## src/rtl/snn_pkg.sv

```systemverilog
// Shared types and default widths for the spike-rate decoder.
// Window FSM states and the "no interval seen" marker.
package snn_pkg;

  localparam int CNT_W = 8;
  localparam int WIN_W = 16;

  localparam logic [WIN_W-1:0] ISI_NONE = '1;

  typedef enum logic {
    IDLE,
    COUNT
  } state_e;

endpackage

```

## src/rtl/spike_chan_acc.sv

```systemverilog
// One spike channel: edge detect, saturating count, min interval.
// cnt_o/min_isi_o already include an event on the current cycle.
module spike_chan_acc #(
  parameter int CNT_W = 8,
  parameter int WIN_W = 16
) (
  input  logic             clk,
  input  logic             rst,
  input  logic             spike_i,
  input  logic             clear_i,
  input  logic             active_i,
  input  logic [WIN_W-1:0] cyc_i,
  output logic [CNT_W-1:0] cnt_o,
  output logic [WIN_W-1:0] min_isi_o
);

  logic             spike_q;
  logic             ev;
  logic             has_q, has_d;
  logic [CNT_W-1:0] cnt_q, cnt_d;
  logic [WIN_W-1:0] last_q, last_d;
  logic [WIN_W-1:0] min_q, min_d;
  logic [WIN_W-1:0] isi;

  always_comb begin
    ev     = spike_i & ~spike_q & active_i;
    isi    = cyc_i - last_q;
    cnt_d  = cnt_q;
    last_d = last_q;
    has_d  = has_q;
    min_d  = min_q;
    if (ev) begin
      if (cnt_q != '1) cnt_d = cnt_q + 1'b1;
      last_d = cyc_i;
      has_d  = 1'b1;
      if (has_q && (isi < min_q)) min_d = isi;
    end
  end

  assign cnt_o     = cnt_d;
  assign min_isi_o = min_d;

  always_ff @(posedge clk or posedge rst) begin
    if (rst) begin
      spike_q <= 1'b0;
      has_q   <= 1'b0;
      cnt_q   <= '0;
      last_q  <= '0;
      min_q   <= '1;
    end else begin
      spike_q <= spike_i;
      if (clear_i) begin
        has_q  <= 1'b0;
        cnt_q  <= '0;
        last_q <= '0;
        min_q  <= '1;
      end else begin
        has_q  <= has_d;
        cnt_q  <= cnt_d;
        last_q <= last_d;
        min_q  <= min_d;
      end
    end
  end

endmodule

```

## src/rtl/spike_rate_decoder.sv

```systemverilog
// Decodes off-chip spike trains into per-window counts and min ISI.
// Window FSM, cycle counter and a valid/ready result register.
module spike_rate_decoder #(
  parameter int NCH   = 2,
  parameter int CNT_W = snn_pkg::CNT_W,
  parameter int WIN_W = snn_pkg::WIN_W
) (
  input  logic                 clk,
  input  logic                 rst,
  input  logic [NCH-1:0]       spike_in,
  input  logic [WIN_W-1:0]     win_len,
  input  logic                 run,
  output logic                 busy,
  output logic                 out_valid,
  input  logic                 out_ready,
  output logic [NCH*CNT_W-1:0] out_count,
  output logic [NCH*WIN_W-1:0] out_min_isi,
  output logic                 overrun
);

  import snn_pkg::*;

  state_e               state_q, state_d;
  logic [WIN_W-1:0]     cyc_q, cyc_d;
  logic [WIN_W-1:0]     len_q, len_d;
  logic                 valid_q, valid_d;
  logic                 ovr_q, ovr_d;
  logic [NCH*CNT_W-1:0] cnt_q, cnt_nx;
  logic [NCH*WIN_W-1:0] isi_q, isi_nx;
  logic                 cnting;
  logic                 close;
  logic                 start;
  logic                 load;

  assign cnting = (state_q == COUNT);
  assign close  = cnting && (cyc_q == len_q - 1'b1);
  assign start  = run && (!cnting || close);
  assign load   = close && (!valid_q || out_ready);

  always_comb begin
    state_d = state_q;
    unique case (state_q)
      IDLE:  if (run) state_d = COUNT;
      COUNT: if (close && !run) state_d = IDLE;
      default: state_d = IDLE;
    endcase
  end

  always_comb begin
    cyc_d = cyc_q;
    len_d = len_q;
    if (start) begin
      cyc_d = '0;
      len_d = (win_len == '0) ? WIN_W'(1) : win_len;
    end else if (cnting) begin
      cyc_d = cyc_q + 1'b1;
    end
  end

  // A close loading alongside a handshake keeps out_valid high.
  assign valid_d = load || (valid_q && !out_ready);
  assign ovr_d   = ovr_q || (close && valid_q && !out_ready);

  for (genvar k = 0; k < NCH; k++) begin : g_ch
    spike_chan_acc #(
      .CNT_W(CNT_W),
      .WIN_W(WIN_W)
    ) u_acc (
      .clk      (clk),
      .rst      (rst),
      .spike_i  (spike_in[k]),
      .clear_i  (start),
      .active_i (cnting),
      .cyc_i    (cyc_q),
      .cnt_o    (cnt_nx[k*CNT_W +: CNT_W]),
      .min_isi_o(isi_nx[k*WIN_W +: WIN_W])
    );
  end

  always_ff @(posedge clk or posedge rst) begin
    if (rst) begin
      state_q <= IDLE;
      cyc_q   <= '0;
      len_q   <= WIN_W'(1);
      valid_q <= 1'b0;
      ovr_q   <= 1'b0;
      cnt_q   <= '0;
      isi_q   <= '1;
    end else begin
      state_q <= state_d;
      cyc_q   <= cyc_d;
      len_q   <= len_d;
      valid_q <= valid_d;
      ovr_q   <= ovr_d;
      if (load) begin
        cnt_q <= cnt_nx;
        isi_q <= isi_nx;
      end
    end
  end

  assign busy        = cnting;
  assign out_valid   = valid_q;
  assign overrun     = ovr_q;
  assign out_count   = cnt_q;
  assign out_min_isi = isi_q;

endmodule

```

## config.mk

```make
export PLATFORM = asap7
export DESIGN_NAME = spike_rate_decoder
export DESIGN_NICKNAME = d
export VERILOG_FILES = /design/src/rtl/snn_pkg.sv /design/src/rtl/spike_chan_acc.sv /design/src/rtl/spike_rate_decoder.sv
export SDC_FILE = /design/constraint.sdc
export NUM_CORES = 1
export LEC_CHECK = 0
export BUFFER_PORTS_ARGS = -buffer_cell BUFx4_ASAP7_75t_R
export CAP_MARGIN = 20
export CORE_AREA = 1 1 18.2 18.4
export CORNER = BC
export CTS_CLUSTER_DIAMETER = 15
export DETAILED_ROUTE_END_ITERATION = 16
export DIE_AREA = 0 0 19.2 19.4
export GPL_TIMING_DRIVEN = 1
export PLACE_DENSITY = 0.76
export SETUP_SLACK_MARGIN = 2.0
export SLEW_MARGIN = 20
export SYNTH_ARGS = -nofsm -noshare
export SYNTH_HDL_FRONTEND = slang
export SYNTH_SLANG_ARGS = --single-unit
```

## constraint.sdc

```tcl
# times in ps, capacitances in fF
create_clock -name clk -period 590 [get_ports clk]
set_input_delay 88.5 -clock clk [delete_from_list [all_inputs] [get_ports clk]]
set_output_delay 88.5 -clock clk [all_outputs]
set_load 1 [all_outputs]
```

## asap7_excerpts/config.mk

```make
# Some lines of asap7/config.mk
# The design's config.mk overrides what is set with ?=.
export DONT_USE_CELLS          = *x1p*_ASAP7* *xp*_ASAP7*
export DONT_USE_CELLS          += SDF* ICG*
export PLACE_DENSITY ?= 0.60
export MIN_ROUTING_LAYER       ?= M2
export MIN_CLK_ROUTING_LAYER   ?= M4
export MAX_ROUTING_LAYER       ?= M7
```

## asap7_excerpts/tech.lef

```lef
# Some lines of asap7/lef/asap7_tech_1x_201209.lef
LAYER M1
  TYPE ROUTING ;
  DIRECTION VERTICAL ;
  PITCH 0.036 ;
  WIDTH 0.018 ;
END M1
LAYER M2
  TYPE ROUTING ;
  DIRECTION HORIZONTAL ;
  WIDTH 0.018 ;
  PITCH 0.045 0.036 ;
END M2
LAYER M3
  TYPE ROUTING ;
  DIRECTION VERTICAL ;
  PITCH 0.036 ;
  WIDTH 0.018 ;
END M3
LAYER M4
  TYPE ROUTING ;
  DIRECTION HORIZONTAL ;
  PITCH 0.048 ;
  WIDTH 0.024 ;
END M4
LAYER M5
  TYPE ROUTING ;
  DIRECTION VERTICAL ;
  PITCH 0.048 ;
  WIDTH 0.024 ;
END M5
LAYER M6
  TYPE ROUTING ;
  DIRECTION HORIZONTAL ;
  PITCH 0.064 ;
  WIDTH 0.032 ;
END M6
LAYER M7
  TYPE ROUTING ;
  DIRECTION VERTICAL ;
  PITCH 0.064 ;
  WIDTH 0.032 ;
  TYPE ROUTING ;
  DIRECTION VERTICAL ;
END M7
# Some lines of asap7/lef/asap7sc7p5t_28_R_1x_220121a.lef
SITE asap7sc7p5t
  CLASS CORE ;
  SIZE 0.054 BY 0.270 ;
END asap7sc7p5t
```

## asap7_excerpts/setRC.tcl

```tcl
# Some lines of asap7/setRC.tcl
# kohm/um and fF/um, for estimates until the routed wires are extracted.
set_layer_rc -layer M2 -resistance 4.62311E-02 -capacitance 1.84542E-01
set_layer_rc -layer M3 -resistance 3.63251E-02 -capacitance 1.53955E-01
set_layer_rc -layer M4 -resistance 2.03083E-02 -capacitance 1.89434E-01
set_layer_rc -layer M5 -resistance 1.93005E-02 -capacitance 1.71593E-01
set_layer_rc -layer M6 -resistance 1.18619E-02 -capacitance 1.76146E-01
set_layer_rc -layer M7 -resistance 1.25311E-02 -capacitance 1.47030E-01
set_wire_rc -signal -resistance 3.23151E-02 -capacitance 1.73323E-01
set_wire_rc -clock -resistance 5.13971E-02 -capacitance 1.44549E-01
```

## asap7_excerpts/cells.lib

```liberty
/* Parts of the Liberty data used for synthesis and timing (excerpt, values as in the source). It
   holds, for a selection of cell families, the type with the most total area after synthesis of the
   first run. Some cells of the worst setup path after synthesis of the first run are included. Some
   of that path's arcs have their delay table, in full. Of an arc's conditions, only those that set
   its delay on the path are kept. Further tables are examples, with their first few index points
   only. All files have the units and conditions of the first. Other cells, attributes and tables
   are omitted. */
/* asap7/lib/NLDM/asap7sc7p5t_AO_RVT_FF_nldm_211120.lib.gz */
library (asap7sc7p5t_AO_RVT_FF_nldm_211120) {
  delay_model : table_lookup;
  capacitive_load_unit (1,ff);
  leakage_power_unit : "1pW";
  time_unit : "1ps";
  voltage_unit : "1V";
  nom_temperature : 0;
  nom_voltage : 0.77;
  operating_conditions (PVT_0P77V_0C) {
    process : 1;
    temperature : 0;
    voltage : 0.77;
  }
  lu_table_template (delay_template_7x7_x1) {
    variable_1 : input_net_transition;
    variable_2 : total_output_net_capacitance;
  }
  cell (AO21x1_ASAP7_75t_R) {
    area : 0.08748;
    leakage_power () {
      value : 82.0151;
    }
    pin (Y) {
      direction : output;
      function : "(A1 * A2) + (B)";
      max_capacitance : 46.08;
    }
    pin (A1) {
      direction : input;
      capacitance : 0.620008;
      rise_capacitance : 0.620008;
      fall_capacitance : 0.611597;
    }
    pin (A2) {
      direction : input;
      capacitance : 0.634173;
      rise_capacitance : 0.634173;
      fall_capacitance : 0.634001;
    }
    pin (B) {
      direction : input;
      capacitance : 0.634463;
      rise_capacitance : 0.626818;
      fall_capacitance : 0.634463;
    }
  }
  cell (AO221x1_ASAP7_75t_R) {
    area : 0.1458;
    pin (Y) {
      direction : output;
      function : "(A1 * A2) + (B1 * B2) + (C)";
      max_capacitance : 46.08;
      timing () {
        related_pin : "B1";
        timing_sense : positive_unate;
        timing_type : combinational;
        when : "(A1 * !A2 * B2 * !C)";
        cell_rise (delay_template_7x7_x1) {
          index_1 ("5, 10, 20, 40, 80, 160, 320");
          index_2 ("0.72, 1.44, 2.88, 5.76, 11.52, 23.04, 46.08");
          values ( \
            "16.9394, 19.5447, 24.0049, 31.9737, 47.2413, 77.4579, 137.771", \
            "18.2913, 20.8882, 25.3343, 33.3167, 48.5885, 78.8107, 139.13", \
            "21.0983, 23.6875, 28.1323, 36.1227, 51.4039, 81.6317, 141.958", \
            "25.1362, 27.7753, 32.3348, 40.4466, 55.7583, 85.9857, 146.376", \
            "30.5283, 33.296, 37.9078, 46.0551, 61.5036, 91.8701, 152.227", \
            "37.722, 40.7389, 45.5452, 53.7971, 69.2089, 99.6078, 160.198", \
            "46.935, 50.4479, 55.7358, 64.2984, 79.8425, 110.167, 170.642" \
          );
        }
      }
    }
    pin (A1) {
      direction : input;
      capacitance : 0.524398;
      rise_capacitance : 0.51688;
      fall_capacitance : 0.524398;
    }
    pin (A2) {
      direction : input;
      capacitance : 0.490212;
      rise_capacitance : 0.487368;
      fall_capacitance : 0.490212;
    }
    pin (B1) {
      direction : input;
      capacitance : 0.570435;
      rise_capacitance : 0.570421;
      fall_capacitance : 0.570435;
    }
    pin (B2) {
      direction : input;
      capacitance : 0.537586;
      rise_capacitance : 0.537586;
      fall_capacitance : 0.532511;
    }
    pin (C) {
      direction : input;
      capacitance : 0.534412;
      rise_capacitance : 0.526688;
      fall_capacitance : 0.534412;
    }
  }
}
/* asap7/lib/NLDM/asap7sc7p5t_SIMPLE_RVT_FF_nldm_211120.lib.gz */
library (asap7sc7p5t_SIMPLE_RVT_FF_nldm_250407) {
  lu_table_template (delay_template_7x7) {
    variable_1 : input_net_transition;
    variable_2 : total_output_net_capacitance;
  }
  power_lut_template (power_template_7x7) {
    variable_1 : input_transition_time;
    variable_2 : total_output_net_capacitance;
  }
  cell (NAND2x1_ASAP7_75t_R) {
    area : 0.08748;
    cell_leakage_power : 73.0228;
    leakage_power () {
      value : 73.0228;
    }
    pin (Y) {
      direction : output;
      function : "(!A) + (!B)";
      max_capacitance : 46.08;
      internal_power () {
        related_pin : "B";
        rise_power (power_template_7x7) {
          index_1 ("5, 10");
          index_2 ("0.72, 1.44, 2.88");
          values ( \
            "0.258992, 0.283162, 0.305277", \
            "0.236216, 0.257186, 0.281577" \
          );
        }
      }
    }
    pin (A) {
      direction : input;
      capacitance : 1.07898;
      rise_capacitance : 1.07898;
      fall_capacitance : 1.04531;
    }
    pin (B) {
      direction : input;
      capacitance : 1.08055;
      rise_capacitance : 1.07894;
      fall_capacitance : 1.08055;
    }
  }
  cell (OR2x2_ASAP7_75t_R) {
    area : 0.08748;
    pin (Y) {
      direction : output;
      function : "(A) + (B)";
      max_capacitance : 92.16;
      timing () {
        related_pin : "B";
        timing_sense : positive_unate;
        timing_type : combinational;
        cell_rise (delay_template_7x7) {
          index_1 ("5, 10, 20, 40, 80, 160, 320");
          index_2 ("1.44, 2.88, 5.76, 11.52, 23.04, 46.08, 92.16");
          values ( \
            "13.5232, 15.8733, 20.0137, 27.7897, 43.0677, 73.4896, 134.273", \
            "15.043, 17.3886, 21.5341, 29.3215, 44.5975, 75.0388, 135.819", \
            "17.8193, 20.1622, 24.3099, 32.0981, 47.3896, 77.8063, 138.588", \
            "21.6832, 24.0893, 28.3038, 36.1642, 51.4196, 81.8846, 142.66", \
            "26.7702, 29.2902, 33.576, 41.4152, 56.7025, 87.1543, 147.935", \
            "33.2783, 36.071, 40.5396, 48.4281, 63.6392, 94.0728, 154.962", \
            "41.3801, 44.5787, 49.4787, 57.5926, 72.8219, 103.213, 164.019" \
          );
        }
      }
    }
    pin (A) {
      direction : input;
      capacitance : 0.574119;
      rise_capacitance : 0.561511;
      fall_capacitance : 0.574119;
    }
    pin (B) {
      direction : input;
      capacitance : 0.572042;
      rise_capacitance : 0.572042;
      fall_capacitance : 0.571471;
    }
  }
}
/* asap7/lib/NLDM/asap7sc7p5t_SEQ_RVT_FF_nldm_220123.lib */
library (asap7sc7p5t_SEQ_RVT_FF_nldm_220123) {
  power_lut_template (passive_power_template_7x1) {
    variable_1 : input_transition_time;
  }
  cell (DFFASRHQNx1_ASAP7_75t_R) {
    area : 0.37908;
    leakage_power () {
      value : 190.671;
    }
    pin (QN) {
      direction : output;
      function : "IQN";
      max_capacitance : 46.08;
    }
    pin (CLK) {
      direction : input;
      capacitance : 0.503152;
      rise_capacitance : 0.503152;
      fall_capacitance : 0.502958;
      internal_power () {
        when : "(!D * !RESETN * !SETN * !QN)";
        rise_power (passive_power_template_7x1) {
          index_1 ("5, 10, 20");
          values ( \
            "0.3345, 0.32966, 0.324972" \
          );
        }
      }
    }
    pin (D) {
      direction : input;
      capacitance : 0.623429;
      rise_capacitance : 0.623429;
      fall_capacitance : 0.620511;
    }
    pin (RESETN) {
      direction : input;
      capacitance : 0.802909;
      rise_capacitance : 0.802909;
      fall_capacitance : 0.800303;
    }
    pin (SETN) {
      direction : input;
      capacitance : 1.16446;
      rise_capacitance : 1.16211;
      fall_capacitance : 1.16446;
    }
    ff (IQN,IQNN) {
      clear : "!SETN";
      clocked_on : "CLK";
      next_state : "!D";
      preset : "!RESETN";
    }
  }
}
```

=== The excerpt's cells in the synthesized netlist of the first run ===
{| class="wikitable"
|+ Cells by type
! cell !! count !! area (um^2)
|-
| DFFASRHQNx1 || 167 || 63.306
|-
| NAND2x1 || 114 || 9.973
|-
| AO21x1 || 107 || 9.360
|-
| OR2x2 || 36 || 3.149
|-
| AO221x1 || 6 || 0.875
|-
| types not in the excerpt (46) || 737 || 76.618
|-
| all cells || 1,167 || 163.281
|}

=== Worst setup path after synthesis of the first run, arc by arc ===
No wires, ideal clock.

* Path type: register -> register
* Clock arrival at the launching flip-flop: 0.0 ps

{| class="wikitable"
|+ Arcs
! cell !! pins !! edge in and out !! input transition (ps) !! fanout !! load capacitance (fF) !! arc delay (ps)
|-
| DFFASRHQNx1 || CLK -> QN || rise -> fall || 0.0 || 3 || 2.01 || 41.4
|-
| BUFx2 || A -> Y || fall -> fall || 22.1 || 10 || 7.79 || 27.1
|-
| AND2x2 || A -> Y || fall -> fall || 22.4 || 1 || 1.65 || 20.8
|-
| FAx1 || CI -> CON || fall -> rise || 8.1 || 3 || 2.16 || 22.1
|-
| OR2x2 || B -> Y || rise -> rise || 42.8 || 1 || 0.57 || 20.6
|-
| AO221x1 || B1 -> Y || rise -> rise || 6.6 || 4 || 2.70 || 23.8
|-
| AO21x1 || A2 -> Y || rise -> rise || 21.0 || 1 || 0.57 || 15.6
|-
| AO221x2 || B1 -> Y || rise -> rise || 7.3 || 4 || 3.08 || 24.9
|-
| OA211x2 || C -> Y || rise -> rise || 15.9 || 1 || 1.44 || 21.8
|-
| NOR3x1 || A -> Y || rise -> fall || 10.2 || 4 || 3.14 || 14.3
|-
| OA211x2 || C -> Y || fall -> fall || 24.6 || 1 || 0.61 || 31.9
|-
| OR4x1 || B -> Y || fall -> fall || 9.2 || 1 || 1.33 || 27.0
|-
| AOI22x1 || A2 -> Y || fall -> rise || 13.1 || 1 || 1.08 || 11.6
|-
| OAI21x1 || A2 -> Y || rise -> fall || 14.8 || 10 || 7.04 || 20.9
|-
| AND2x4 || A -> Y || fall -> fall || 36.0 || 4 || 4.44 || 24.6
|-
| BUFx12f || A -> Y || fall -> fall || 9.9 || 10 || 10.28 || 15.2
|-
| OR4x1 || C -> Y || fall -> fall || 8.7 || 2 || 1.15 || 27.4
|-
| AO32x2 || A3 -> Y || fall -> fall || 12.2 || 1 || 0.62 || 26.9
|}

* Arrival time: 417.7 ps
* Data required time: 584.2 ps
* Slack: 166.5 ps

==> insert_results.sql, run 1 <==
INSERT INTO impl_metrics (metric_group, metric, value, unit) VALUES
('outcome', 'run_status', 'finished, final reports clean', ''),
('logic_synthesis', 'yosys.area_share.adder', '1.13', '%'),
('logic_synthesis', 'mappedNetlistArea', '163', 'um^2'),
('cells_and_area', 'num_antenna_cells', '0', ''),
('setup_path', 'criticalPathCategory', 'reg2reg', ''),
('grt', 'grt_util_all_layers', '10.5', '%'),
('place', 'gp_congestion', '0.596', ''),
('setup_path', 'critical_path.slowest_cell', 'DFFASRHQNx1_ASAP7_75t_R', ''),
('setup_path', 'cp_top_family', 'simple AND/OR/NAND/NOR gates', ''),
('sta', 'timing.final.crit_share', '82.4', '%'),
('clock_tree', 'ctsResizeCount', '0', ''),
('job', 'max_cap_violations', '0', ''),
('logic_synthesis', 'yosys_register_bits', '167', ''),
('power', 'clock_share_of_power', '31.8', '%'),
('route', 'routed_wirelength', '3.16', 'mm'),
('power', 'power_density', '6390', 'nW/um^2'),
('logic_synthesis', 'synth_ff_type', 'DFFASRHQNx1_ASAP7_75t_R', ''),
('logic_synthesis', 'post_synthesis_compound_gate_area_fraction', '22.4', '%'),
('setup_path', 'timing.critical_path.slowest_cell_delay', '62', 'ps'),
('grt', 'grt_pass1_vias', '10100', ''),
('clock_tree', 'ctsHoldBuffers', '0', ''),
('sta', 'report.final.hold_viol_count', '0', ''),
('sta', 'max_slew.worst_pin.slew', '232', 'ps'),
('place', 'dp.cells', '1482', ''),
('route', 'avgViaCountPerCell', '7.35', ''),
('sta', 'achievable-frequency', '2.06', 'GHz'),
('floorplanning', 'die_y', '19.4', 'um'),
('clock_tree', 'post-cts-setup-buffers', '0', ''),
('route', 'post-route-drc-count', '0', ''),
('grt', 'grt_first_pass_wirelength', '5.10', 'mm'),
('cells_and_area', 'num-nets-final', '1397', ''),
('grt', 'grt_overflow', '0', ''),
('cells_and_area', 'drive_above_1_share', '32.8', '%'),
('logic_synthesis', 'synth-simple-area-share', '22.7', '%'),
('power', 'peakVddDrop', '0.00222', 'V'),
('cells_and_area', 'areaGrowthSynthToFinish', '11.6', '%'),
('setup_path', 'crit_path_start_kind', 'register', ''),
('floorplanning', 'die_area', '372', 'um^2'),
('sta', 'setup_viol_count_final', '0', ''),
('logic_synthesis', 'ys_warn_count', '1', ''),
('cells_and_area', 'final_core_utilization', '61.4', '%'),
('floorplanning', 'die-width', '19.2', 'um'),
('route', 'postRouteAntennaNets', '0', ''),
('logic_synthesis', 'synthXorXnorAreaFrac', '8.57', '%'),
('sta', 'finalCriticalPeriod', '486', 'ps'),
('clock_tree', 'numCtsBuffers', '17', ''),
('setup_path', 'cp_data_arrival_time', '542', 'ps'),
('power', 'switchingPower', '386', 'uW'),
('sta', 'final-max-slew-violation-count', '0', ''),
('logic_synthesis', 'postSynth.asyncResetShare', '100', '%'),
('power', 'seq_power_share', '38.5', '%'),
('cells_and_area', 'layout.cells.most_common_list', '167 x DFFASRHQNx1_ASAP7_75t_R, 167 x TIEHIx1_ASAP7_75t_R, 114 x NAND2x1_ASAP7_75t_R, 112 x INVx1_ASAP7_75t_R, 107 x AO21x1_ASAP7_75t_R', ''),
('setup_path', 'timing.critical_path.cells', 'AND5x1 -> AND4x1 -> AND2x4 -> AND3x1 -> AND4x1 -> XNOR2x2 -> OA21x2 -> NAND2x1 -> OA21x2 -> AND4x1 -> OAI21x1 -> BUFx3 -> OA211x2', ''),
('clock_tree', 'insertion_delay', '65', 'ps'),
('sta', 'slew_headroom', '27.4', '%'),
('clock_tree', 'path_clk_slew', '15', 'ps'),
('floorplanning', 'effective_utilization_at_floorplan', '55.0', '%'),
('setup_path', 'cp.buffers_inverters', '1', ''),
('clock_tree', 'clock_path_buffers', '2', ''),
('min_path', 'worst_hold_path_type', 'in2reg', ''),
('cells_and_area', 'final_cell_count_no_fill', '1514', ''),
('clock_tree', 'htree_levels', '4', ''),
('sta', 'grt_setup_unrepaired', 'false', ''),
('route', 'firstDrtPassIters', '4', ''),
('setup_path', 'crit_required', '645', 'ps'),
('clock_tree', 'cts_tree', 'done', ''),
('power', 'switching_share_of_power', '33.2', '%'),
('setup_path', 'crit_path_end_kind', 'register', ''),
('sta', 'finClkSkew', '5.76', 'ps'),
('sta', 'timing.setup.tns', '0', 'ps'),
('clock_tree', 'clkSinkCount', '167', '');
-- synth_stat cells, types with 27 or more instances --
cell type	count	area, um^2
DFFASRHQNx1_ASAP7_75t_R	167	63.3
OA21x2_ASAP7_75t_R	50	5.10
INVx1_ASAP7_75t_R	113	4.94
NAND2x1_ASAP7_75t_R	114	9.97
XNOR2x2_ASAP7_75t_R	57	9.14
AND3x1_ASAP7_75t_R	59	5.16
NOR2x1_ASAP7_75t_R	27	2.36
AO21x1_ASAP7_75t_R	107	9.36
OR2x2_ASAP7_75t_R	36	3.15
BUFx2_ASAP7_75t_R	40	2.92
OA211x2_ASAP7_75t_R	47	5.48
XOR2x2_ASAP7_75t_R	27	4.33
AND2x2_ASAP7_75t_R	80	7.00
OR3x1_ASAP7_75t_R	31	2.71
-- routing by layer --
metal | wire length [um] | share of wire [%] | vias up | track usage (%)
M2 | 1200 | 38 | 6230 | 25.5
M4 | 291 | 9.2 | 48 | 2.30
M6 | 0 | 0 | 0 | 0
M7 | 0 | 0 | - | 0
M3 | 1630 | 51 | 616 | 21.8
M5 | 35 | 1.1 | 0 | 1.62
M1 | - | - | 4239 | -
-- final timing paths --
path | from | endpoint | slack (ps) | cells after the start
min in group asynchronous | rst | g_ch[1].u_acc.last_q[13] | 76 | 2
max in group asynchronous | rst | cyc_q[0] | 386 | 3
max reg2reg | len_q[0] | g_ch[1].u_acc.last_q[8] | 104 | 13
min reg2reg | out_min_isi[21] | out_min_isi[21] | 39 | 1
min | spike_in[1] | g_ch[1].u_acc.spike_q | 31 | 1
max | len_q[0] | g_ch[1].u_acc.last_q[8] | 104 | 13
-- flip-flops by register name, indices dropped and copies added, names as in the netlist, 2 cells and up --
register            count
g_ch.u_acc.spike_q      2
cyc_q                  16
g_ch.u_acc.last_q      32
g_ch.u_acc.min_q       32
len_q                  16
g_ch.u_acc.has_q        2
g_ch.u_acc.cnt_q       16
out_min_isi            32
out_count              16
-- worst reg2reg max path, delay by kind of cell (launching register included) --
family	cells	stage delay [ps]
simple gates	7	213
flops	1	62
xor+xnor	1	27
buf+inv	1	46
compound gates	4	130
-- power by group through the flow --
stage | logic [mW] | registers, mW | clock network [mW]
finish | 0.346 | 0.449 | 0.370
global route | 0.360 | 0.451 | 0.387
CTS | 0.345 | 0.448 | 0.374
detailed placement | 0.345 | 0.455 | 0
global placement | 0.341 | 0.456 | 0
floorplan | 0.321 | 0.449 | 0
-- kinds of logic (layout without fill, tap and decap cells) --
family / Yosys count / count (layout)
and+or+nand+nor: 401 / 401
AOI/OAI and AO/OA: 321 / 321
buffers and inverters: 177 / 230
DFF: 167 / 167
xor gates and xnor gates: 87 / 87
adders and majority gates: 13 / 13
other: 1 / 167
-- through the flow --
stage,total power [mW],worst slack [ps],area (um^2)
2_1_floorplan,0.770,166,171
3_3_place_gp,0.797,128,177
3_5_place_dp,0.800,120,177
4_1_cts,1.17,116,182
5_1_grt,1.20,88.0,182
6_report,1.16,104,182
-- final cells by class --
cell class | count | area, um^2 | share of cell area, %
repair buffers | 80 | 8.05 | 4.42
multi-input cells | 822 | 89.6 | 49.2
clock buffers | 24 | 4.18 | 2.30
inverters | 118 | 5.32 | 2.92
well taps | 128 | 3.73 | 2.05
tie cells | 167 | 7.30 | 4.01
clock inverters | 8 | 0.744 | 0.408
flip-flops and latches | 167 | 63.3 | 34.7
(Power assumes the default switching activity.)
==> run 2, diff against run 1 <==
CORE_AREA = 1 1 17.4 17.6   (was 1 1 18.2 18.4)
DIE_AREA = 0 0 18.4 18.6   (was 0 0 19.2 19.4)
PLACE_DENSITY = 0.79   (was 0.76)
clock period = 500 ps   (was 590 ps; I/O delays follow)
==> run 2 against run 1 <==
Net effect:
- first-iteration DRC count decreased by 20%
- critical endpoint is now len_q[3]
- clock power increased by 26%
- utilization increased by 6.7 points
==> insert_results.sql, run 2 (same netlist as run 1, synthesis figures left out) <==
INSERT INTO impl_metrics (metric_group, metric, value, unit) VALUES
('place', 'dp.cells', '1484', ''),
('power', 'static-leakage-power', '115', 'nW'),
('min_path', 'holdPathEnd', 'g_ch[0].u_acc.spike_q', ''),
('clock_tree', 'clock_tree.root_cell', 'BUFx4_ASAP7_75t_R', ''),
('route', 'postRouteAntennaNets', '0', ''),
('power', 'switchingPower', '458', 'uW'),
('setup_path', 'rr_startpoint', 'len_q[0]', ''),
('sta', 'timing.final.crit_share', '94.3', '%'),
('place', 'gp_congestion', '0.583', ''),
('cells_and_area', 'num-nets-final', '1405', ''),
('setup_path', 'crit_required', '550', 'ps'),
('cells_and_area', 'areaGrowthSynthToFinish', '12.4', '%'),
('clock_tree', 'insertion_delay', '65', 'ps'),
('cells_and_area', 'num_antenna_cells', '0', ''),
('route', 'avgViaCountPerCell', '7.56', ''),
('setup_path', 'timing.critical_path.fanout_max', '53', ''),
('route', 'firstDrtPassIters', '4', ''),
('clock_tree', 'ctsResizeCount', '0', ''),
('sta', 'timing.setup.tns', '0', 'ps'),
('floorplanning', 'number_of_placed_i_o_pins', '73', ''),
('clock_tree', 'cts_tree', 'done', ''),
('power', 'clock_share_of_power', '33.2', '%'),
('route', 'dr_total_vias', '11400', ''),
('power', 'p_comb_share', '29.1', '%'),
('route', 'wl_m4', '307', 'um'),
('setup_path', 'cp_top_family', 'simple AND/OR/NAND/NOR gates', ''),
('clock_tree', 'htree_levels', '4', ''),
('outcome', 'run_status', 'finished, final reports clean', ''),
('route', 'm2_length', '1.18', 'mm'),
('cells_and_area', 'drive_above_1_share', '33.1', '%'),
('clock_tree', 'clkSinkCount', '167', ''),
('floorplanning', 'effective_utilization_at_floorplan', '60.6', '%'),
('sta', 'slew_headroom', '20.8', '%'),
('job', 'max_cap_violations', '0', ''),
('sta', 'setup_viol_count_final', '0', ''),
('grt', 'grt_first_pass_wirelength', '5.09', 'mm'),
('sta', 'achievable-frequency', '2.12', 'GHz'),
('grt', 'grt_util_all_layers', '11.3', '%'),
('grt', 'grt_overflow', '0', ''),
('power', 'peakVddDrop', '0.00477', 'V'),
('clock_tree', 'numCtsBuffers', '17', ''),
('route', 'routed_wirelength', '3.19', 'mm'),
('floorplanning', 'fp.coreArea', '269', 'um^2'),
('route', 'detail_route.wl_per_cell', '2.11', 'um'),
('sta', 'report.final.hold_viol_count', '0', ''),
('setup_path', 'timing.critical_path.depth', '14', ''),
('floorplanning', 'die-width', '18.4', 'um'),
('floorplanning', 'die_area', '342', 'um^2'),
('setup_path', 'timing.critical_path.slowest_cell_delay', '64', 'ps'),
('setup_path', 'critical_path.slowest_cell', 'DFFASRHQNx1_ASAP7_75t_R', ''),
('clock_tree', 'path_clk_slew', '15', 'ps'),
('cells_and_area', 'final_core_utilization', '68.1', '%'),
('power', 'p_int', '950', 'uW'),
('sta', 'fin_worst_hold_slack', '17.7', 'ps'),
('clock_tree', 'clock_path_buffers', '2', ''),
('setup_path', 'cp_data_arrival_time', '522', 'ps'),
('min_path', 'worst_hold_path_type', 'in2reg', ''),
('setup_path', 'timing.critical_path.cells', 'AND5x1 -> AND4x1 -> AND2x4 -> AND3x1 -> AND4x1 -> XNOR2x2 -> OA21x2 -> NAND2x1 -> OA21x2 -> AND4x1 -> OAI21x1 -> BUFx6f -> NAND2x1 -> OA21x2', ''),
('setup_path', 'crit_path_start_kind', 'register', ''),
('clock_tree', 'ctsHoldBuffers', '0', ''),
('setup_path', 'worst-r2r-cell-count', '14', ''),
('power', 'switching_share_of_power', '32.5', '%'),
('power', 'power_density', '7680', 'nW/um^2'),
('floorplanning', 'die_y', '18.6', 'um'),
('route', 'm3_routed_length', '1.66', 'mm'),
('sta', 'final-max-slew-violation-count', '0', ''),
('cells_and_area', 'layout.cells.most_common_list', '167 x DFFASRHQNx1_ASAP7_75t_R, 167 x TIEHIx1_ASAP7_75t_R, 114 x NAND2x1_ASAP7_75t_R, 112 x INVx1_ASAP7_75t_R, 107 x AO21x1_ASAP7_75t_R', ''),
('grt', 'grt_pass1_vias', '10100', ''),
('place', 'portBuffers', '72', ''),
('power', 'seq_power_share', '37.7', '%'),
('min_path', 'hold_wc_startpoint', 'spike_in[0]', ''),
('sta', 'grt_setup_unrepaired', 'false', ''),
('setup_path', 'setup.reg_to_reg.worst_slack', '28', 'ps'),
('cells_and_area', 'final_cell_count_no_fill', '1515', ''),
('setup_path', 'criticalPathCategory', 'reg2reg', ''),
('power', 'post-layout-total-power', '1.41', 'mW'),
('setup_path', 'crit_reg_reg_endpoint', 'len_q[3]', ''),
('sta', 'finClkSkew', '4.93', 'ps'),
('sta', 'max_slew.worst_pin.slew', '253', 'ps'),
('setup_path', 'cp.buffers_inverters', '1', ''),
('route', 'drt-initial-drc-count', '256', ''),
('floorplanning', 'fp-row-count', '61', ''),
('setup_path', 'crit_path_end_kind', 'register', ''),
('sta', 'finalCriticalPeriod', '472', 'ps'),
('clock_tree', 'post-cts-setup-buffers', '0', ''),
('min_path', 'hold-path-cell-count', '1', ''),
('grt', 'grt_max_degree', '100', ''),
('route', 'post-route-drc-count', '0', ''),
('place', 'dp.final_hpwl', '2.34', 'mm');
run 2: cell count changes in the layout (fill, tap and decap cells not counted):
| cell | change |
|---|---|
| INVx4_ASAP7_75t_R | -3 |
| BUFx3_ASAP7_75t_R | +5 |
| BUFx2_ASAP7_75t_R | -3 |
| CKINVDCx5p33_ASAP7_75t_R | +1 |
| INVx3_ASAP7_75t_R | +1 |
| BUFx6f_ASAP7_75t_R | +3 |
| BUFx12_ASAP7_75t_R | +3 |
run 2: final cells by class:
| class | count | area (um^2) |
|---|---|---|
| sequential | 167 | 63.3 |
| clock inverter | 7 | 0.875 |
| clock buffer | 24 | 4.67 |
| tap | 122 | 3.56 |
| multi-input combinational | 822 | 89.6 |
| timing repair buffer | 88 | 8.92 |
| fill | 1441 | 86.0 |
| inverter | 118 | 5.32 |
| tie | 167 | 7.30 |
run 2: worst max-delay path by stage:
stage / endpoint / from / slack (ps)
4_1_cts: out_min_isi[29] / cyc_q[1] / 56
2_1_floorplan: out_min_isi[29] / cyc_q[0] / 76
3_5_place_dp: out_min_isi[19] / cyc_q[1] / 63
5_1_grt: len_q[2] / len_q[0] / 28
6_report: len_q[3] / len_q[0] / 28
3_3_place_gp: out_min_isi[29] / cyc_q[1] / 65
run 2: power groups by stage:
| stage | Clock (mW) | Combinational (mW) | Sequential [mW] |
|---|---|---|---|
| 3_5_place_dp | 0 | 0.407 | 0.538 |
| 5_1_grt | 0.485 | 0.426 | 0.534 |
| 3_3_place_gp | 0 | 0.402 | 0.539 |
| 2_1_floorplan | 0 | 0.379 | 0.530 |
| 4_1_cts | 0.471 | 0.407 | 0.531 |
| 6_report | 0.468 | 0.409 | 0.531 |
run 2: metrics by stage:
stage	instance area (um^2)	setup WS, ps
finish	184	28.4
global route	184	28.0
CTS	184	56.1
detailed placement	178	63.1
global placement	178	64.6
floorplan	171	76.5
run 2: worst register-to-register path, stage delays in order, from the launching register on:
cell                     delay (ps)
DFFASRHQNx1_ASAP7_75t_R          64
AND5x1_ASAP7_75t_R               44
AND4x1_ASAP7_75t_R               33
AND2x4_ASAP7_75t_R               22
AND3x1_ASAP7_75t_R               18
AND4x1_ASAP7_75t_R               29
XNOR2x2_ASAP7_75t_R              27
OA21x2_ASAP7_75t_R               18
NAND2x1_ASAP7_75t_R               9
OA21x2_ASAP7_75t_R               19
AND4x1_ASAP7_75t_R               37
OAI21x1_ASAP7_75t_R              29
BUFx6f_ASAP7_75t_R               27
NAND2x1_ASAP7_75t_R              64
OA21x2_ASAP7_75t_R               19
run 2: per-layer routing:
layer / vias to the layer above / track usage [%] / share of wire (%)
M7: - / 0 / 0
M5: 0 / 1.80 / 1.4
M6: 0 / 0 / 0
M4: 60 / 2.44 / 9.6
M1: 4254 / - / -
M2: 6459 / 26.7 / 37
M3: 673 / 24.4 / 52
==> run 3, diff against run 2 <==
CTS_BUF_LIST = BUFx8_ASAP7_75t_R BUFx16f_ASAP7_75t_R   (was not set)
PLACE_DENSITY = 0.83   (was 0.79)
==> run 3 against run 2 <==
Net effect:
- critical path depth decreased by 1
- power up 7.0%
- cell count is 0.20% higher
- final area is 1.0% higher
- via count is essentially flat
- clock skew up 2.1 ps
- die area unchanged
- global-route usage grew 0.16 points
- wire length up 1.3%
- utilization up 0.70 points
- register-to-register slack gained 23 ps
- sequential cell count unchanged
==> insert_results.sql, run 3 (same netlist as run 1, synthesis figures left out) <==
INSERT INTO impl_metrics (metric_group, metric, value, unit) VALUES
('outcome', 'run_status', 'finished, final reports clean', ''),
('place', 'gp_congestion', '0.573', ''),
('power', 'static-leakage-power', '117', 'nW'),
('route', 'postRouteAntennaNets', '0', ''),
('clock_tree', 'numCtsBuffers', '17', ''),
('sta', 'finalCriticalPeriod', '449', 'ps'),
('cells_and_area', 'areaGrowthSynthToFinish', '13.5', '%'),
('setup_path', 'timing.critical_path.fanout_max', '46', ''),
('clock_tree', 'clock_tree.root_cell', 'BUFx8_ASAP7_75t_R', ''),
('grt', 'grt_first_pass_wirelength', '5.16', 'mm'),
('min_path', 'hold_wc_startpoint', 'spike_in[0]', ''),
('route', 'post-route-drc-count', '0', ''),
('clock_tree', 'insertion_delay', '62', 'ps'),
('min_path', 'hold-path-cell-count', '1', ''),
('cells_and_area', 'layout.cells.most_common_list', '167 x DFFASRHQNx1_ASAP7_75t_R, 167 x TIEHIx1_ASAP7_75t_R, 114 x INVx1_ASAP7_75t_R, 114 x NAND2x1_ASAP7_75t_R, 107 x AO21x1_ASAP7_75t_R', ''),
('floorplanning', 'die_area', '342', 'um^2'),
('setup_path', 'cp_data_arrival_time', '500', 'ps'),
('setup_path', 'worst-r2r-cell-count', '13', ''),
('clock_tree', 'ctsResizeCount', '0', ''),
('sta', 'timing.final.crit_share', '89.8', '%'),
('floorplanning', 'die-width', '18.4', 'um'),
('cells_and_area', 'drive_above_1_share', '33.1', '%'),
('sta', 'achievable-frequency', '2.23', 'GHz'),
('power', 'clock_share_of_power', '37.6', '%'),
('sta', 'fin_worst_hold_slack', '19.5', 'ps'),
('power', 'switching_share_of_power', '32.8', '%'),
('sta', 'max_slew.worst_pin.slew', '210', 'ps'),
('grt', 'grt_overflow', '0', ''),
('setup_path', 'crit_reg_reg_endpoint', 'g_ch[1].u_acc.last_q[14]', ''),
('job', 'max_cap_violations', '0', ''),
('route', 'detail_route.wl_per_cell', '2.13', 'um'),
('power', 'p_comb_share', '27.2', '%'),
('clock_tree', 'post-cts-setup-buffers', '0', ''),
('setup_path', 'crit_path_end_kind', 'register', ''),
('min_path', 'worst_hold_path_type', 'in2reg', ''),
('route', 'routed_wirelength', '3.23', 'mm'),
('sta', 'report.final.hold_viol_count', '0', ''),
('clock_tree', 'path_clk_slew', '13', 'ps'),
('floorplanning', 'number_of_placed_i_o_pins', '73', ''),
('cells_and_area', 'num_antenna_cells', '0', ''),
('grt', 'grt_util_all_layers', '11.5', '%'),
('floorplanning', 'fp.coreArea', '269', 'um^2'),
('power', 'seq_power_share', '35.2', '%'),
('floorplanning', 'die_y', '18.6', 'um'),
('cells_and_area', 'num-nets-final', '1407', ''),
('sta', 'slew_headroom', '34.4', '%'),
('clock_tree', 'ctsHoldBuffers', '0', ''),
('sta', 'grt_setup_unrepaired', 'false', ''),
('setup_path', 'rr_startpoint', 'len_q[0]', ''),
('clock_tree', 'cts_tree', 'done', ''),
('route', 'drt-initial-drc-count', '241', ''),
('power', 'p_int', '1.01', 'mW'),
('sta', 'setup_viol_count_final', '0', ''),
('sta', 'finClkSkew', '7.07', 'ps'),
('place', 'portBuffers', '72', ''),
('grt', 'grt_pass1_vias', '10400', ''),
('setup_path', 'crit_required', '552', 'ps'),
('power', 'power_density', '8130', 'nW/um^2'),
('cells_and_area', 'final_cell_count_no_fill', '1518', ''),
('clock_tree', 'htree_levels', '4', ''),
('cells_and_area', 'final_core_utilization', '68.8', '%'),
('place', 'dp.final_hpwl', '2.36', 'mm'),
('route', 'avgViaCountPerCell', '7.55', ''),
('cells_and_area', 'nFillCells', '1388', ''),
('setup_path', 'setup.reg_to_reg.worst_slack', '51', 'ps'),
('floorplanning', 'effective_utilization_at_floorplan', '60.6', '%'),
('min_path', 'holdPathEnd', 'g_ch[0].u_acc.spike_q', ''),
('sta', 'timing.setup.tns', '0', 'ps'),
('power', 'switchingPower', '494', 'uW'),
('setup_path', 'crit_path_start_kind', 'register', ''),
('route', 'firstDrtPassIters', '4', ''),
('clock_tree', 'clock_path_buffers', '2', ''),
('clock_tree', 'clkSinkCount', '167', ''),
('floorplanning', 'fp-row-count', '61', ''),
('setup_path', 'criticalPathCategory', 'reg2reg', ''),
('power', 'peakVddDrop', '0.00605', 'V'),
('place', 'dp.cells', '1486', ''),
('sta', 'final-max-slew-violation-count', '0', ''),
('grt', 'grt_max_degree', '83', ''),
('route', 'dr_total_vias', '11500', '');
## run 3: worst max-delay path by stage
stage,from,endpoint,slack (ps),depth (start not counted)
2_1_floorplan,cyc_q[0],out_min_isi[29],76,17
3_3_place_gp,cyc_q[0],out_min_isi[14],64,13
3_5_place_dp,len_q[0],g_ch[1].u_acc.last_q[13],62,13
4_1_cts,len_q[0],g_ch[1].u_acc.last_q[12],56,13
5_1_grt,len_q[0],g_ch[1].u_acc.last_q[12],37,13
6_report,len_q[0],g_ch[1].u_acc.last_q[14],51,13
## run 3: cell type report
class,count,area (um^2),area share (%)
clock inverters,14,1.82,0.983
inverters,118,5.32,2.87
repair buffers,90,9.04,4.88
clock buffers,18,5.48,2.96
well taps,122,3.56,1.92
tie cells,167,7.30,3.94
flip-flops and latches,167,63.3,34.1
multi-input cells,822,89.6,48.3
## run 3: metrics by stage
| stage | setup slack (ps) | total power [mW] | area [um^2] |
|---|---|---|---|
| 2_1_floorplan | 76.5 | 0.908 | 171 |
| 3_3_place_gp | 63.8 | 0.938 | 178 |
| 3_5_place_dp | 62.0 | 0.944 | 178 |
| 4_1_cts | 55.6 | 1.50 | 185 |
| 5_1_grt | 37.4 | 1.54 | 185 |
| 6_report | 51.2 | 1.51 | 185 |
## run 3: metal layers
metal	wire, um	GRT usage, %
M2	1110	26.5
M3	1710	25.1
M4	362	2.58
M5	46	1.85
M6	0	0
M7	0	0
## run 3: worst max-delay path, cell delays in order, from the launching register on
cell,delay [ps]
DFFASRHQNx1_ASAP7_75t_R,61
AND5x1_ASAP7_75t_R,42
AND4x1_ASAP7_75t_R,31
AND2x4_ASAP7_75t_R,21
AND3x1_ASAP7_75t_R,19
AND4x1_ASAP7_75t_R,29
XNOR2x2_ASAP7_75t_R,27
OA21x2_ASAP7_75t_R,17
NAND2x1_ASAP7_75t_R,7
OA21x2_ASAP7_75t_R,19
AND4x1_ASAP7_75t_R,46
OAI21x1_ASAP7_75t_R,16
BUFx3_ASAP7_75t_R,40
OA211x2_ASAP7_75t_R,49
## run 3: power groups by stage
stage / sequential [mW] / combinational, mW / clock (mW)
CTS: 0.530 / 0.408 / 0.567
global placement: 0.537 / 0.401 / 0
global route: 0.534 / 0.426 / 0.585
finish: 0.530 / 0.410 / 0.567
floorplan: 0.530 / 0.379 / 0
detailed placement: 0.537 / 0.406 / 0
